==> src/rtl/throw_pkg.sv <==
// throw_pkg: shared states, player ids and helpers for the cat-vs-dog throw datapath.
package throw_pkg;
  typedef enum logic [2:0] {
    ST_IDLE,
    ST_AIM,
    ST_CHARGE,
    ST_FLIGHT,
    ST_RESOLVE,
    ST_GAP,
    ST_OVER
  } turn_state_t;
  localparam logic PLAYER_CAT = 1'b0;
  localparam logic PLAYER_DOG = 1'b1;
  localparam logic [6:0] WIND_CALM = 7'd50;
  function automatic logic [6:0] sat_sub(input logic [6:0] a, input logic [6:0] b);
    return a > b ? a - b : 7'd0;
  endfunction
  function automatic logic [6:0] wind_mod101(input logic [6:0] v);
    return v >= 7'd101 ? v - 7'd101 : v;
  endfunction
endpackage

==> src/rtl/tick_gen.sv <==
// tick_gen: free-running prescaler emitting a one-cycle tick every DIV clk cycles.
module tick_gen #(
  parameter int unsigned DIV = 1300000
) (
  input  logic clk,
  input  logic rst,
  output logic tick_o
);
  localparam int unsigned W = DIV > 1 ? $clog2(DIV) : 1;
  logic [W-1:0] cnt_q, cnt_d;
  assign tick_o = cnt_q == W'(DIV - 1);
  assign cnt_d = tick_o ? '0 : cnt_q + 1'b1;
  always_ff @(posedge clk) cnt_q <= rst ? '0 : cnt_d;
endmodule

==> src/rtl/turn_ctl.sv <==
// turn_ctl: turn scheduler, force charging, damage and winner for the throw units.
// TURN_CTL_WIND_RANDOM_EN selects LFSR-driven wind per turn; otherwise wind is calm.
module turn_ctl
  import throw_pkg::*;
#(
  parameter int unsigned TICK_DIV     = 1300000,
  parameter int unsigned FORCE_MAX    = 1000,
  parameter int unsigned FORCE_STEP   = 10,
  parameter int unsigned FLIGHT_TICKS = 120,
  parameter int unsigned GAP_CYCLES   = 4,
  parameter int unsigned HP_MAX       = 100,
  parameter int unsigned DAMAGE       = 20
) (
  input  logic       clk,
  input  logic       rst,
  input  logic       start,
  input  logic       btn_left,
  input  logic       hit_cat,
  input  logic       hit_dog,
  output logic       enable_cat,
  output logic       enable_dog,
  output logic [9:0] throw_force,
  output logic [6:0] wind,
  output logic       turn,
  output logic [6:0] hp_cat,
  output logic [6:0] hp_dog,
  output logic       game_over,
  output logic       winner
);
  localparam int unsigned TW = $clog2(FLIGHT_TICKS + 1);
  localparam int unsigned GW = $clog2(GAP_CYCLES + 1);
  turn_state_t state_q, state_d;
  logic [9:0] force_q, force_d;
  logic [6:0] hp_cat_q, hp_cat_d, hp_dog_q, hp_dog_d;
  logic turn_q, turn_d, winner_q, winner_d, hit_q, hit_d, btn_q;
  logic [TW-1:0] timer_q, timer_d;
  logic [GW-1:0] gap_q, gap_d;
  logic tick, press, valid_hit, timeout, gap_done, hp_zero;
  logic [10:0] force_sum;
  logic [9:0] force_sat;
  tick_gen #(.DIV(TICK_DIV)) u_tick (
    .clk   (clk),
    .rst   (rst),
    .tick_o(tick)
  );
  assign press = btn_left & ~btn_q;
  // only the opponent's target counts; self-hits are dropped here
  assign valid_hit = turn_q == PLAYER_CAT ? hit_dog : hit_cat;
  assign timeout = tick && timer_q == TW'(FLIGHT_TICKS - 1);
  assign gap_done = gap_q == GW'(GAP_CYCLES - 1);
  assign hp_zero = hp_cat_q == 7'd0 || hp_dog_q == 7'd0;
  assign force_sum = {1'b0, force_q} + 11'(FORCE_STEP);
  assign force_sat = force_sum > 11'(FORCE_MAX) ? 10'(FORCE_MAX) : force_sum[9:0];
  always_comb begin
    state_d = state_q;
    force_d = force_q;
    hp_cat_d = hp_cat_q;
    hp_dog_d = hp_dog_q;
    turn_d = turn_q;
    winner_d = winner_q;
    hit_d = hit_q;
    timer_d = timer_q;
    gap_d = gap_q;
    case (state_q)
      ST_IDLE, ST_OVER: if (start) begin
        hp_cat_d = 7'(HP_MAX);
        hp_dog_d = 7'(HP_MAX);
        turn_d = PLAYER_CAT;
        force_d = '0;
        state_d = ST_AIM;
      end
      ST_AIM: begin
        force_d = '0;
        if (press) state_d = ST_CHARGE;
      end
      ST_CHARGE: begin
        timer_d = '0;
        if (!btn_left) state_d = ST_FLIGHT;
        else if (tick) force_d = force_sat;
      end
      ST_FLIGHT: begin
        if (tick) timer_d = timer_q + 1'b1;
        if (valid_hit || timeout) begin
          hit_d = valid_hit;
          state_d = ST_RESOLVE;
        end
      end
      ST_RESOLVE: begin
        if (hit_q && turn_q == PLAYER_CAT) hp_dog_d = sat_sub(hp_dog_q, 7'(DAMAGE));
        if (hit_q && turn_q == PLAYER_DOG) hp_cat_d = sat_sub(hp_cat_q, 7'(DAMAGE));
        hit_d = 1'b0;
        gap_d = '0;
        state_d = ST_GAP;
      end
      ST_GAP: begin
        gap_d = gap_q + 1'b1;
        if (gap_done && hp_zero) begin
          winner_d = turn_q;
          state_d = ST_OVER;
        end else if (gap_done) begin
          turn_d = ~turn_q;
          force_d = '0;
          state_d = ST_AIM;
        end
      end
      default: state_d = ST_IDLE;
    endcase
  end
  always_ff @(posedge clk) begin
    if (rst) begin
      state_q <= ST_IDLE;
      force_q <= '0;
      hp_cat_q <= 7'(HP_MAX);
      hp_dog_q <= 7'(HP_MAX);
      turn_q <= PLAYER_CAT;
      winner_q <= 1'b0;
      hit_q <= 1'b0;
      timer_q <= '0;
      gap_q <= '0;
      btn_q <= 1'b0;
    end else begin
      state_q <= state_d;
      force_q <= force_d;
      hp_cat_q <= hp_cat_d;
      hp_dog_q <= hp_dog_d;
      turn_q <= turn_d;
      winner_q <= winner_d;
      hit_q <= hit_d;
      timer_q <= timer_d;
      gap_q <= gap_d;
      btn_q <= btn_left;
    end
  end
`ifdef TURN_CTL_WIND_RANDOM_EN
  logic [15:0] lfsr_q;
  logic [6:0] wind_q;
  logic switch_turn;
  assign switch_turn = state_q == ST_GAP && gap_done && !hp_zero;
  always_ff @(posedge clk) begin
    if (rst) begin
      lfsr_q <= 16'hACE1;
      wind_q <= WIND_CALM;
    end else begin
      lfsr_q <= {lfsr_q[14:0], lfsr_q[15] ^ lfsr_q[13] ^ lfsr_q[12] ^ lfsr_q[10]};
      if (switch_turn) wind_q <= wind_mod101(lfsr_q[6:0]);
    end
  end
  assign wind = wind_q;
`else
  assign wind = WIND_CALM;
`endif
  assign enable_cat = state_q == ST_FLIGHT && turn_q == PLAYER_CAT;
  assign enable_dog = state_q == ST_FLIGHT && turn_q == PLAYER_DOG;
  assign throw_force = force_q;
  assign turn = turn_q;
  assign hp_cat = hp_cat_q;
  assign hp_dog = hp_dog_q;
  assign game_over = state_q == ST_OVER;
  assign winner = winner_q;
endmodule

==> config.mk <==
export PLATFORM = ihp-sg13g2
export DESIGN_NAME = turn_ctl
export DESIGN_NICKNAME = d
export VERILOG_FILES = /design/src/rtl/throw_pkg.sv /design/src/rtl/tick_gen.sv /design/src/rtl/turn_ctl.sv
export SDC_FILE = /design/constraint.sdc
export NUM_CORES = 1
export LEC_CHECK = 0
export BUFFER_PORTS_ARGS = -buffer_cell sg13g2_buf_1
export CORE_ASPECT_RATIO = 1.25
export CORE_MARGIN = 20
export CORE_UTILIZATION = 30
export CTS_BUF_LIST = sg13g2_buf_4 sg13g2_buf_8
export CTS_CLUSTER_SIZE = 5
export DETAILED_ROUTE_END_ITERATION = 8
export SYNTH_ARGS = -nofsm -noshare
export SYNTH_HDL_FRONTEND = slang
export SYNTH_SLANG_ARGS = --single-unit
export TNS_END_PERCENT = 50
==> constraint.sdc <==
create_clock -name clk -period 4.95 [get_ports clk]
set_clock_uncertainty 0.15 [all_clocks]
set_input_delay 0.7425 -clock clk [delete_from_list [all_inputs] [get_ports clk]]
set_output_delay 0.7425 -clock clk [all_outputs]
set_load 0.02 [all_outputs]
; After elaboration in Yosys (flattened, before gate mapping)
; Cells that the tools add are included.
[totals]
inputBits = 6
out_inout_bits = 36
elab_cells = 102
regBits = 62
[classes]
magnitude_cmp = 3
n_bitwise = 3
mux = 31
n_eq_ne = 21
n_reduce_logical = 27
add_sub_neg = 6
[ops]
columns = operator, n
row1 = $mux 10, 6
row2 = $mux 7, 6
row3 = $pmux 7 s2, 3
row4 = $pmux 10 s4, 1
row5 = $ne 2x2->1 const B, 11
row6 = $add 21x1->21 const B, 1
row7 = $eq 21x21->1 const B, 1
row8 = $mux 3, 6
row9 = $pmux 3 s6, 1
row10 = $gt 7x5->1 const B, 2
row11 = $logic_not 7->1, 2
row12 = $sub 7x5->7 const B, 2
row13 = $add 10x4->11 const B, 1
row14 = $gt 11x10->1 const B, 1
row15 = $reduce_bool 2->1, 5
row16 = $eq 3x2->1 const B, 3
row17 = $eq 3x3->1 const B, 3
row18 = $add 7x1->7 const B, 1
row19 = $eq 7x7->1 const B, 1
row20 = $logic_and 1x1->1, 6
row21 = $pmux 3 s2, 1
row22 = $reduce_and 2->1, 3
row23 = $reduce_and 3->1, 2
row24 = $reduce_and 6->1, 1
row25 = 13 further kinds, 21

; Logic depth before layout (Yosys ltp)
; Gate-level depths: netlist of the first run.
[depth]
word_depth = 6
depth_mapped = 8
ltp_nobuf = 6

; Hierarchy
; A second synthesis of the first run with hierarchy kept.
[unflattened]
hier_cells = 418
area_unflattened_um2 = 6301.1
[modules_own_cells]
columns = module, seq_area_each_um2, area_each_um2, n_inst, cells_per_inst
row1 = turn_ctl, 1763.6, 4138.3, 1, 292
row2 = tick_gen, 1028.8, 2162.8, 1, 126

; Least setup slack after synthesis of the first run
; OpenSTA, ideal clock, no wires.
[synth_timing]
kind = input to register
startpoint = input rst
endpoint = register force_q[7], in the netlist throw_force[7]
t_required_ps = 4662
slack_ps = 3249
cell_stages = 6
setup_ps = 138
t_arrival_ps = 1413
path_buffers = 1
cell_sequence = buf_1 nor2b_1 nand3_1 nor2_1 nand3_1 a221oi_1
[synth_lines]
columns = item, line_no
row1 = start: declaration, turn_ctl.sv:15  ; input logic rst,
row2 = end signal: assignment, turn_ctl.sv:123  ; force_q <= force_d;
row3 = end: declaration, turn_ctl.sv:33  ; logic [9:0] force_q, force_d;

; Worst setup path after layout of the first run
[layout_timing]
startpoint = register state_q[1]
endpoint = output enable_dog
[layout_between]
elab_chain_len = 2
[layout_lines]
columns = item, line_no
row1 = start: declaration, turn_ctl.sv:32  ; turn_state_t state_q, state_d;
row2 = start signal: assignment, turn_ctl.sv:122  ; state_q <= state_d;
row3 = $eq 3x2->1, turn_ctl.sv:153  ; assign enable_dog = state_q == ST_FLIGHT && turn_q == PLAYER_DOG;
row4 = $logic_and 1x1->1, turn_ctl.sv:153
row5 = end: declaration, turn_ctl.sv:21  ; output logic enable_dog,
; No other way between the ends.

==> results of run 1 <==
stage by stage:
step	setup WS (ps)	area, um2	hold WS (ps)	instances	utilization [%]
floorplan	3250	6600	133	474	-
global placement	2930	6680	145	491	33.9
detailed placement	2910	6680	153	491	33.9
CTS	2780	7120	163	515	36.1
global route	2700	7120	177	515	36.1
finish	2800	7120	163	515	36.1
cells by family after synthesis:
family          after synthesis
compound gates               71
xor+xnor                     20
buf+inv                      47
flops                        57
mux                          10
other cells                   2
simple gates                200
state kept, by name, summed over array words and instances, names as in the netlist:
register	count
u_tick.cnt_q	21
throw_force	9
timer_q	7
hp_cat	5
hp_dog	5
gap_q	3
state_q	3
btn_q	1
hit_q	1
turn	1
winner	1
worst max-delay path, cell delays in order, from the launching register on:
cell	delay, ps
sg13g2_dfrbpq_1	230
sg13g2_nor2b_1	340
sg13g2_and2_1	230
sg13g2_and2_1	110
sg13g2_buf_1	120
power breakdown:
part	internal [uW]	total, uW	switching, uW
sequential	652	670	17.5
clock	253	393	139
combinational	73.7	215	142
layout make-up:
class | count | area share, %
sequential | 57 | 39.2
timing repair buffer | 46 | 4.69
clock buffer | 17 | 5.63
tie | 69 | 7.03
clock inverter | 7 | 0.535
multi-input combinational | 301 | 41.5
inverter | 18 | 1.38
path summary, 6_finish.rpt:
kind,slack [ps],cells after the start,endpoint,from
setup reg to reg,3100,7,throw_force[1]$_SDFFE_PP0P_,u_tick.cnt_q[14]$_SDFF_PP0_
hold / removal,160,2,winner$_SDFFE_PP0P_,winner$_SDFFE_PP0P_
hold reg to reg,160,2,winner$_SDFFE_PP0P_,winner$_SDFFE_PP0P_
setup / recovery,2800,4,enable_dog,state_q[1]$_SDFFE_PP0P_
layer usage:
| layer | share of wire, % | routed length (um) | up-vias | GRT usage (%) |
|---|---|---|---|---|
| Metal1 | - | - | 1572 | - |
| Metal4 | 3.0 | 320 | 0 | 0 |
| Metal5 | 0 | 0 | - | 0 |
| Metal3 | 40 | 4240 | 47 | 6.63 |
| Metal2 | 57 | 6170 | 1279 | 12.4 |
cells in the final DEF, fill, tap and decap left out, types with 10 or more instances in the layout:
cell and instances:
sg13g2_inv_1 25, sg13g2_tiehi 60, sg13g2_nand4_1 10, sg13g2_nand3_1 22, sg13g2_nor3_1 10, sg13g2_nand2b_1 14, sg13g2_a21oi_1 22, sg13g2_and2_1 15
sg13g2_buf_1 46, sg13g2_buf_8 17, sg13g2_nand2_1 27, sg13g2_dfrbpq_1 57, sg13g2_xor2_1 13, sg13g2_o21ai_1 23, sg13g2_a22oi_1 11, sg13g2_nor2_1 62
sg13g2_nor2b_1 11
==> impl_metrics.yaml, run 1 <==
outcome:
  status: "complete, but fails checks"
  failed_checks: "fanout limit"
route:
  ant_nets: 0
  via_density_per_instance: 5.63
  vias: 2898
  first_iter_violations: 173
  routedWlPerCell_um: 20.8
  detail_route.wirelength_mm: 10.7
  drt_pre_antenna_iters: 4
  post-route-drc-count: 0
synthesis:
  synth_compound_area_share_pct: 11.9
  yosysWarningCount: 1
  number_of_synthesized_register_bits: 57
  post_synth.cell_area_avg_um2: 15.0
  synth_xor_area_share_pct: 4.75
  synth_mux_area_share_pct: 3.00
  synth.distinct_cells: 34
  simple_gate_share_of_the_synthesized_area_pct: 28.7
  synth_comb_area_leader: "simple AND/OR/NAND/NOR gates"
  mappedNetlistArea_um2: 6120
  top_count_cell_post_synth: "sg13g2_nor2_1"
  synth-main-ff-cell: "sg13g2_dfrbpq_1"
  synth_top_cells_by_area: "sg13g2_dfrbpq_1, sg13g2_nor2_1, sg13g2_o21ai_1, sg13g2_a21oi_1, sg13g2_nand3_1"
  post_synth_most_frequent_cells: "sg13g2_nor2_1, sg13g2_dfrbpq_1, sg13g2_nand2_1"
  yosysTopAreaCell: "sg13g2_dfrbpq_1"
  synth.yosys.seq_area_share_pct: 45.7
  synthesized_netlist_cell_count: 407
  synth_top_area_share_pct: 45.7
clocking:
  clock_tree_from_tritoncts: "built"
  cts_repair_resize_count: 0
  postCtsHoldBufs: 0
  clock_buffers_created_by_tritoncts: 17
  cts.clk_slew.worst_paths_ps: 30
  post_cts_setup_buffers: 0
  clock_sink_count: 57
  clock_tree.root_cell: "sg13g2_buf_8"
  h-tree-depth: 4
  worst_skew_pair.late_latency_ps: 220
  cts_buffer_depth: 2
worst_setup_path:
  crit_path_max_fanout: 7
  timing.critical_path.arrival_ps: 1260
  worstPathRequired_ps: 4060
  setup.worst_path.end_class: "primary output"
  cp_class: "flip-flop to primary output"
  worst_setup_path_start_kind: "flip-flop"
sta:
  hold_viol_final: 0
  finalWorstPathRequiredPeriod_ps: 2150
  setup-violations-final: 0
  timing.slew.headroom_pct: 86.3
  drv_fanout: 1
  setup_tns_ps: 0
  grt_setup_unrepaired: "no"
  layout_worst_path_cycle_share_pct: 43.5
  worstMarginPinSlew_ps: 342
  maxClockFrequency_ghz: 0.464
  timing_max_transition_violations_final: 0
power_and_ir_drop:
  cellPowerDensity_nw_per_um2: 179
  worst_ir_drop_vdd_mv: 1.97
  fin_total_pwr_uw: 1280
  total_leakage_power_uw: 0.804
floorplan:
  tap-cell-count: 0
  die_area_um2: 33500
  dieWidth_um: 168
  fp.coreArea_um2: 19700
  row_count: 41
  die_h_um: 200
  start_util_pct: 31.0
  ios: 42
min_path:
  hp-class: "flip-flop to flip-flop"
final_layout:
  nFillCells: 1305
  final-seq-area_um2: 2790
  num_antenna_cells: 0
  syn2layout_area_growth_pct: 16.5
  multiInputGateArea_um2: 2960
  final_nets: 516
  fraction_of_layout_cells_with_a_size_suffix_above_1_pct: 3.88
flow_run:
  max_cap_viol_count: 0
grt:
  grtUsageTotal_pct: 4.57
  vias_in_the_first_global_route: 2843
  globalRoute.totalOverflow: 0
  wire_length_of_the_first_global_routing_pass_mm: 17.5
  grt_start_max_net_pins: 17
  grt_antenna_before_repair: 0
placement:
  place.gp.congestion: 0.503
  detailedPlacementHpwl_mm: 8.34
  port_buf_inserts: 29
(Power assumes the default switching activity.)
==> inputs of run 2 (changes only) <==
- ABC_AREA: default -> 1
- clock period: 4.95 -> 1.8 ns (I/O delays scaled with it)
==> run 2 against run 1 <==
  * Sequential share of layout area grew 1.0 points
  * Non-clock buffer count is 18 higher
  * Die area fell by 6.2%
  * Largest power group unchanged
  * Register-to-register slack got worse by 3000 ps
  * Sequential power rose to 3.0 times the previous value
  * Sequential cell count unchanged
  * Via count is 0.10% higher
  * Global-route usage is 0.13 points higher
  * The run still ends with fanout limit unresolved
  * Synthesized area is 7.9% lower
==> impl_metrics.yaml, run 2 <==
floorplan:
  tap-cell-count: 0
  die_area_um2: 31400
  dieWidth_um: 163
  ios: 42
  row_count: 39
  fp.coreArea_um2: 18000
  die_h_um: 193
  start_util_pct: 31.3
min_path:
  worst_hold_path.num_cells: 1
  hp-class: "flip-flop to flip-flop"
  worst_hold_startpoint: "u_tick.cnt_q[0]$_SDFF_PP0_"
  timing.hold.worst_endpoint: "u_tick.cnt_q[0]$_SDFF_PP0_"
route:
  post-route-drc-count: 0
  drt_pre_antenna_iters: 6
  vias: 2901
  detail_route.wirelength_mm: 10.4
  routedWlPerCell_um: 19.1
  first_iter_violations: 141
  ant_nets: 0
  via_density_per_instance: 5.33
sta:
  grt_setup_unrepaired: "yes"
  maxClockFrequency_ghz: 0.574
  timing_max_transition_violations_final: 0
  drv_fanout: 1
  worstMarginPinSlew_ps: 252
  setup-violations-final: 0
  hold_viol_final: 0
  layout_worst_path_cycle_share_pct: 96.8
  timing.slew.headroom_pct: 90.0
  finalWorstPathRequiredPeriod_ps: 1740
synthesis:
  synth.yosys.seq_area_share_pct: 49.6
  post_synth.cell_area_avg_um2: 13.9
  synthesized_netlist_cell_count: 405
  synth_top_area_share_pct: 49.6
  mappedNetlistArea_um2: 5630
  yosysWarningCount: 1
  yosysTopAreaCell: "sg13g2_dfrbpq_1"
  synth.distinct_cells: 29
  synth_top_cells_by_area: "sg13g2_dfrbpq_1, sg13g2_nor2_1, sg13g2_nor3_1, sg13g2_inv_1, sg13g2_a21oi_1"
  post_synth_most_frequent_cells: "sg13g2_inv_1, sg13g2_nor2_1, sg13g2_dfrbpq_1"
  number_of_synthesized_register_bits: 57
  top_count_cell_post_synth: "sg13g2_inv_1"
  synth-main-ff-cell: "sg13g2_dfrbpq_1"
clocking:
  h-tree-depth: 4
  clock_tree.root_cell: "sg13g2_buf_8"
  clock_tree_from_tritoncts: "built"
  postCtsHoldBufs: 0
  clock_sink_count: 57
  cts_buffer_depth: 2
  worst_skew_pair.late_latency_ps: 220
  clock_buffers_created_by_tritoncts: 17
  cts.clk_slew.worst_paths_ps: 30
grt:
  wire_length_of_the_first_global_routing_pass_mm: 16.7
  globalRoute.totalOverflow: 0
  grt_antenna_before_repair: 0
  grtUsageTotal_pct: 4.70
  grt_start_max_net_pins: 17
  vias_in_the_first_global_route: 2899
worst_setup_path:
  worst_setup_path_start_kind: "flip-flop"
  cp_class: "flip-flop to flip-flop"
  r2r-start: "u_tick.cnt_q[0]$_SDFF_PP0_"
  timing.critical_path.arrival_ps: 1700
  critPathLaunch: "u_tick.cnt_q[0]$_SDFF_PP0_"
  critical_path.slowest_cell: "sg13g2_dfrbpq_2"
  critical_path.most_common_cell: "sg13g2_nor3_2"
  setup.worst_path.end_class: "flip-flop"
  crit_path_max_fanout: 5
  worstPathRequired_ps: 1750
  worstReg2RegEnd: "u_tick.cnt_q[20]$_SDFF_PP0_"
  timing.critical_path.cells: "nand2_2 -> nor3_2 -> nand4_1 -> nor3_2 -> nand4_1 -> nor3_2 -> nand3_1 -> nor3_2 -> nand2_2 -> nand2b_2 -> nor2b_2"
  timing.reg2reg.setup_slack_ps: 60
  critPathMaxStageDelay_ps: 190
  r2r_cells: 11
outcome:
  failed_checks: "fanout limit"
  status: "complete, but fails checks"
power_and_ir_drop:
  cell_internal_pwr_uw: 2880
  power.switching_uw: 1090
  cellPowerDensity_nw_per_um2: 570
  worst_ir_drop_vdd_mv: 6.69
  power_frac_seq_pct: 50.0
  clkPwrFrac_pct: 27.1
  fraction_of_power_consumed_by_combinational_cells_pct: 22.9
  p_sw_share_pct: 27.4
  fin_total_pwr_uw: 3960
  total_leakage_power_uw: 0.711
final_layout:
  largest_reg_flops: 21
  final_nets: 545
  mostFrequentLayoutCell: "sg13g2_inv_1"
  post-route-util_pct: 38.7
  fraction_of_layout_cells_with_a_size_suffix_above_1_pct: 7.90
  nFillCells: 1155
  largest-register: "u_tick.cnt_q"
  mostFrequentLayoutCells: "sg13g2_inv_1, sg13g2_tiehi, sg13g2_buf_1"
  num_antenna_cells: 0
  syn2layout_area_growth_pct: 23.5
flow_run:
  max_cap_viol_count: 0
placement:
  port_buf_inserts: 29
  detailedPlacementHpwl_mm: 8.17
  place.gp.congestion: 0.494
[run 2: cell types whose count changed after synthesis, sizes merged, moves of 9 or more]
| cell | previous run | this run |
|---|---|---|
| inv | 18 | 65 |
| nor3 | 10 | 45 |
| nand2 | 27 | 43 |
| a21oi | 22 | 36 |
| and2 | 16 | 2 |
| buf | 29 | 16 |
| xor2 | 13 | 1 |
| a22oi | 11 | 1 |
| mux2 | 10 | 0 |
| o21ai | 23 | 32 |
[run 2: how the worst max path moves through the flow]
stage,slack [ps],end
3_3_place_gp,130,throw_force[2]$_SDFFE_PP0P_
5_1_grt,-70,u_tick.cnt_q[20]$_SDFF_PP0_
4_1_cts,50,u_tick.cnt_q[20]$_SDFF_PP0_
3_5_place_dp,60,u_tick.cnt_q[20]$_SDFF_PP0_
2_1_floorplan,130,u_tick.cnt_q[20]$_SDFF_PP0_
6_report,60,u_tick.cnt_q[20]$_SDFF_PP0_
[run 2: logic make-up after synthesis]
group                     Yosys count  synth area share [%]
AOI/OAI and AO/OA                  74                  12.4
other                               2                 0.258
buffers and inverters              81                  8.38
xor gates and xnor gates            4                  1.03
and+or+nand+nor                   187                  28.4
DFF                                57                  49.6
[run 2: layer usage]
layer / GRT usage [%] / wire length, um / up-vias
Metal1: - / - / 1570
Metal2: 12.4 / 5810 / 1274
Metal3: 6.95 / 4220 / 57
Metal4: 0.103 / 364 / 0
Metal5: 0 / 0 / -
[run 2: per-stage QoR]
step | worst slack [ps] | cell area [um2] | hold slack [ps] | setup TNS, ps | cells
after floorplan | 134 | 6120 | 108 | 0 | 472
after global placement | 127 | 6390 | 119 | 0 | 509
after detailed placement | 59.9 | 6390 | 129 | 0 | 509
after CTS | 46.7 | 6830 | 91.4 | 0 | 533
after global routing | -72.4 | 6950 | 102 | -112 | 544
final | 57.8 | 6950 | 120 | 0 | 544
[run 2: worst max-delay path: cells and delay by family, from the launching register on]
family        cells  cell delay [ps]
simple gates     11             1280
flops             1              190
[run 2: cell type report]
| class | instances | area, um2 | share of cell area (%) |
|---|---|---|---|
| Multi-Input combinational cell | 265 | 2390 | 34.3 |
| Clock inverter | 7 | 38.1 | 0.548 |
| Inverter | 65 | 356 | 5.11 |
| Clock buffer | 17 | 401 | 5.77 |
| Timing Repair Buffer | 64 | 472 | 6.78 |
| Sequential cell | 57 | 2800 | 40.2 |
| Tie cell | 69 | 501 | 7.20 |
[run 2: power by group through the flow]
stage          logic (uW)  clock network (uW)  registers [uW]
3_3_place_gp          861                   0            1990
3_5_place_dp          877                   0            1990
2_1_floorplan         574                   0            2030
5_1_grt              1030                1160            2000
4_1_cts               887                1100            1980
6_report              906                1070            1980
[run 2: what timing repair did]
item	CTS	global route
endpoints found under the setup margin	0	14
setup buffers	0	11
gates resized for setup	0	12
hold endpoints to repair	0	0
==> inputs of run 3 (changes only) <==
- clock period: 1.8 -> 1.4 ns (I/O delays scaled with it)
==> run 3 against run 2 <==
  * The flow finishes with violations (fanout limit, setup timing)
  * Fmax grew 3.4%
  * Final area increased by 15%
  * Critical endpoint is now u_tick.cnt_q[16]$_SDFF_PP0_
  * Worst setup slack got worse by 340 ps
  * Sequential share of layout area decreased by 5.1 points
  * Total power rose by 43%
  * Register-to-register slack got worse by 340 ps
  * Global-route usage up 0.30 points
  * Clock power increased by 35%
==> impl_metrics.yaml, run 3 (synthesis gave the netlist of run 2 again) <==
outcome:
  status: "complete, but fails checks"
  failed_checks: "fanout limit, setup timing"
grt:
  globalRoute.totalOverflow: 0
  metal4_grt_util_pct: 0
  grt_util_metal3_pct: 7.33
  vias_in_the_first_global_route: 3139
  grt_antenna_before_repair: 0
  grt_use_metal2_pct: 13.4
  grt_start_max_net_pins: 17
  wire_length_of_the_first_global_routing_pass_mm: 18.0
  grtUsageTotal_pct: 4.99
  busiest_grt_layer: "Metal2"
worst_setup_path:
  crit_path_max_fanout: 3
  critical_path.slowest_cell: "sg13g2_dfrbpq_2"
  worst_setup_path_start_kind: "flip-flop"
  setup.worst_path.end_class: "flip-flop"
  timing.critical_path.cells: "nand2_2 -> nor3_2 -> nand4_1 -> nor3_2 -> buf_1 -> nand3_1 -> nor3_2 -> nand3_1 -> buf_1 -> nor2_2 -> o21ai_1 -> a21oi_1"
  timing.critical_path.arrival_ps: 1630
  critical_path.most_common_cell: "sg13g2_nor3_2"
  cp_class: "flip-flop to flip-flop"
  r2r_cells: 12
  critPathMaxStageDelay_ps: 190
  worstPathRequired_ps: 1350
clocking:
  clock_tree.root_cell: "sg13g2_buf_8"
  cts.clk_slew.worst_paths_ps: 30
  cts_buffer_depth: 2
  h-tree-depth: 4
  clock_buffers_created_by_tritoncts: 17
  clock_sink_count: 57
  worst_skew_pair.late_latency_ps: 220
  clock_tree_from_tritoncts: "built"
final_layout:
  largest-register: "u_tick.cnt_q"
  syn2layout_area_growth_pct: 41.9
  mostFrequentLayoutCells: "sg13g2_buf_1, sg13g2_inv_1, sg13g2_tiehi"
  final-seq-area_um2: 2810
  non_filler_cells_in_the_finished_layout: 651
  nFillCells: 1137
  fraction_of_layout_cells_with_a_size_suffix_above_1_pct: 17.2
  final_nets: 644
  largest_reg_flops: 21
  multiInputGateArea_um2: 2560
  post-route-util_pct: 44.5
  num_antenna_cells: 0
  mostFrequentLayoutCell: "sg13g2_buf_1"
  final_design_area_no_fill_um2: 7990
placement:
  place.gp.congestion: 0.516
  post-place-cells: 606
  detailed_place.area_um2: 7180
  detailedPlacementHpwl_mm: 8.69
  port_buf_inserts: 29
sta:
  setup_tns_ps: -4620
  drv_fanout: 1
  maxClockFrequency_ghz: 0.593
  finalWorstPathRequiredPeriod_ps: 1680
  timing.slew.headroom_pct: 91.3
  hold_viol_final: 0
  worst_hold_slack_ps: 51.3
  setup-violations-final: 39
  worstMarginPinSlew_ps: 219
  layout_worst_path_cycle_share_pct: 120
  timing_max_transition_violations_final: 0
  postLayoutSetupSlackWorst_ps: -285
  grt_setup_unrepaired: "yes"
floorplan:
  tap-cell-count: 0
  dieWidth_um: 163
  die_area_um2: 31400
  fp.coreArea_um2: 18000
  die_h_um: 193
  row_count: 39
  start_util_pct: 31.3
  ios: 42
power_and_ir_drop:
  power_frac_seq_pct: 44.6
  worst_ir_drop_vdd_mv: 11.2
  p_sw_share_pct: 28.9
  clkPwrFrac_pct: 25.5
  fraction_of_power_consumed_by_combinational_cells_pct: 30.0
  cellPowerDensity_nw_per_um2: 708
  total_leakage_power_uw: 0.653
  cell_internal_pwr_uw: 4020
  power.switching_uw: 1640
route:
  ant_nets: 0
  drt_pre_antenna_iters: 4
  detail_route.wirelength_mm: 11.5
  first_iter_violations: 143
  via_density_per_instance: 4.98
  routedWlPerCell_um: 17.6
  vias: 3245
  post-route-drc-count: 0
min_path:
  hp-class: "input pin to flip-flop"
  worst_hold_path.num_cells: 2
flow_run:
  max_cap_viol_count: 0
## run 3: cell count changes in the layout (fill, tap and decap cells not counted), moves of 9 or more
cell            change
sg13g2_nor2_1      -12
sg13g2_nor2_2      +12
sg13g2_buf_2       +11
sg13g2_nand2_2     +10
sg13g2_buf_1       +84
sg13g2_nor3_2       +9
sg13g2_nand2_1     -10
sg13g2_nor3_1       -9
sg13g2_inv_2       +10
## run 3: power groups by stage
stage	sequential, uW	combinational (uW)	clock, uW
after global routing	2530	1870	1550
after CTS	2510	1550	1460
after floorplan	2620	772	0
after detailed placement	2530	1480	0
after global placement	2520	1440	0
final	2520	1700	1440
## run 3: timing repair
action,in CTS,in global routing
hold buffers,0,0
setup endpoints to repair,36,53
setup buffers,9,9
pin swaps,10,13
gates resized for setup,25,38
hold endpoints to repair,0,0
## run 3: worst paths after layout
| path | startpoint | to | slack (ps) |
|---|---|---|---|
| min | btn_left | btn_q$_SDFF_PP0_ | 50 |
| max reg2reg | u_tick.cnt_q[1]$_SDFF_PP0_ | u_tick.cnt_q[16]$_SDFF_PP0_ | -280 |
| max | u_tick.cnt_q[1]$_SDFF_PP0_ | u_tick.cnt_q[16]$_SDFF_PP0_ | -280 |
| min reg2reg | timer_q[6]$_SDFFE_PP0P_ | timer_q[6]$_SDFFE_PP0P_ | 140 |
## run 3: layout make-up
| cell class | instances | area share (%) |
|---|---|---|
| clock buffers | 17 | 5.02 |
| clock inverters | 15 | 1.02 |
| inverters | 65 | 4.74 |
| multi-input cells | 265 | 32.1 |
| flip-flops and latches | 57 | 35.1 |
| tie cells | 69 | 6.27 |
| repair buffers | 163 | 15.7 |
## run 3: per-layer routing
metal / wire [um] / vias up / part of all wire (%)
Metal1: - / 1776 / -
Metal2: 6660 / 1406 / 58
Metal3: 4510 / 63 / 39
Metal4: 287 / 0 / 2.5
Metal5: 0 / - / 0
## run 3: worst max-delay path, delay by kind of cell (launching register included)
family          cells  cell delay, ps
compound gates      2             130
flops               1             190
buf+inv             2             200
simple gates        8             880
## run 3: per-stage QoR
stage / power, uW / setup slack [ps]
2_1_floorplan: 3390 / -259
3_3_place_gp: 3970 / -159
3_5_place_dp: 4010 / -202
4_1_cts: 5520 / -235
5_1_grt: 5960 / -389
6_report: 5660 / -285
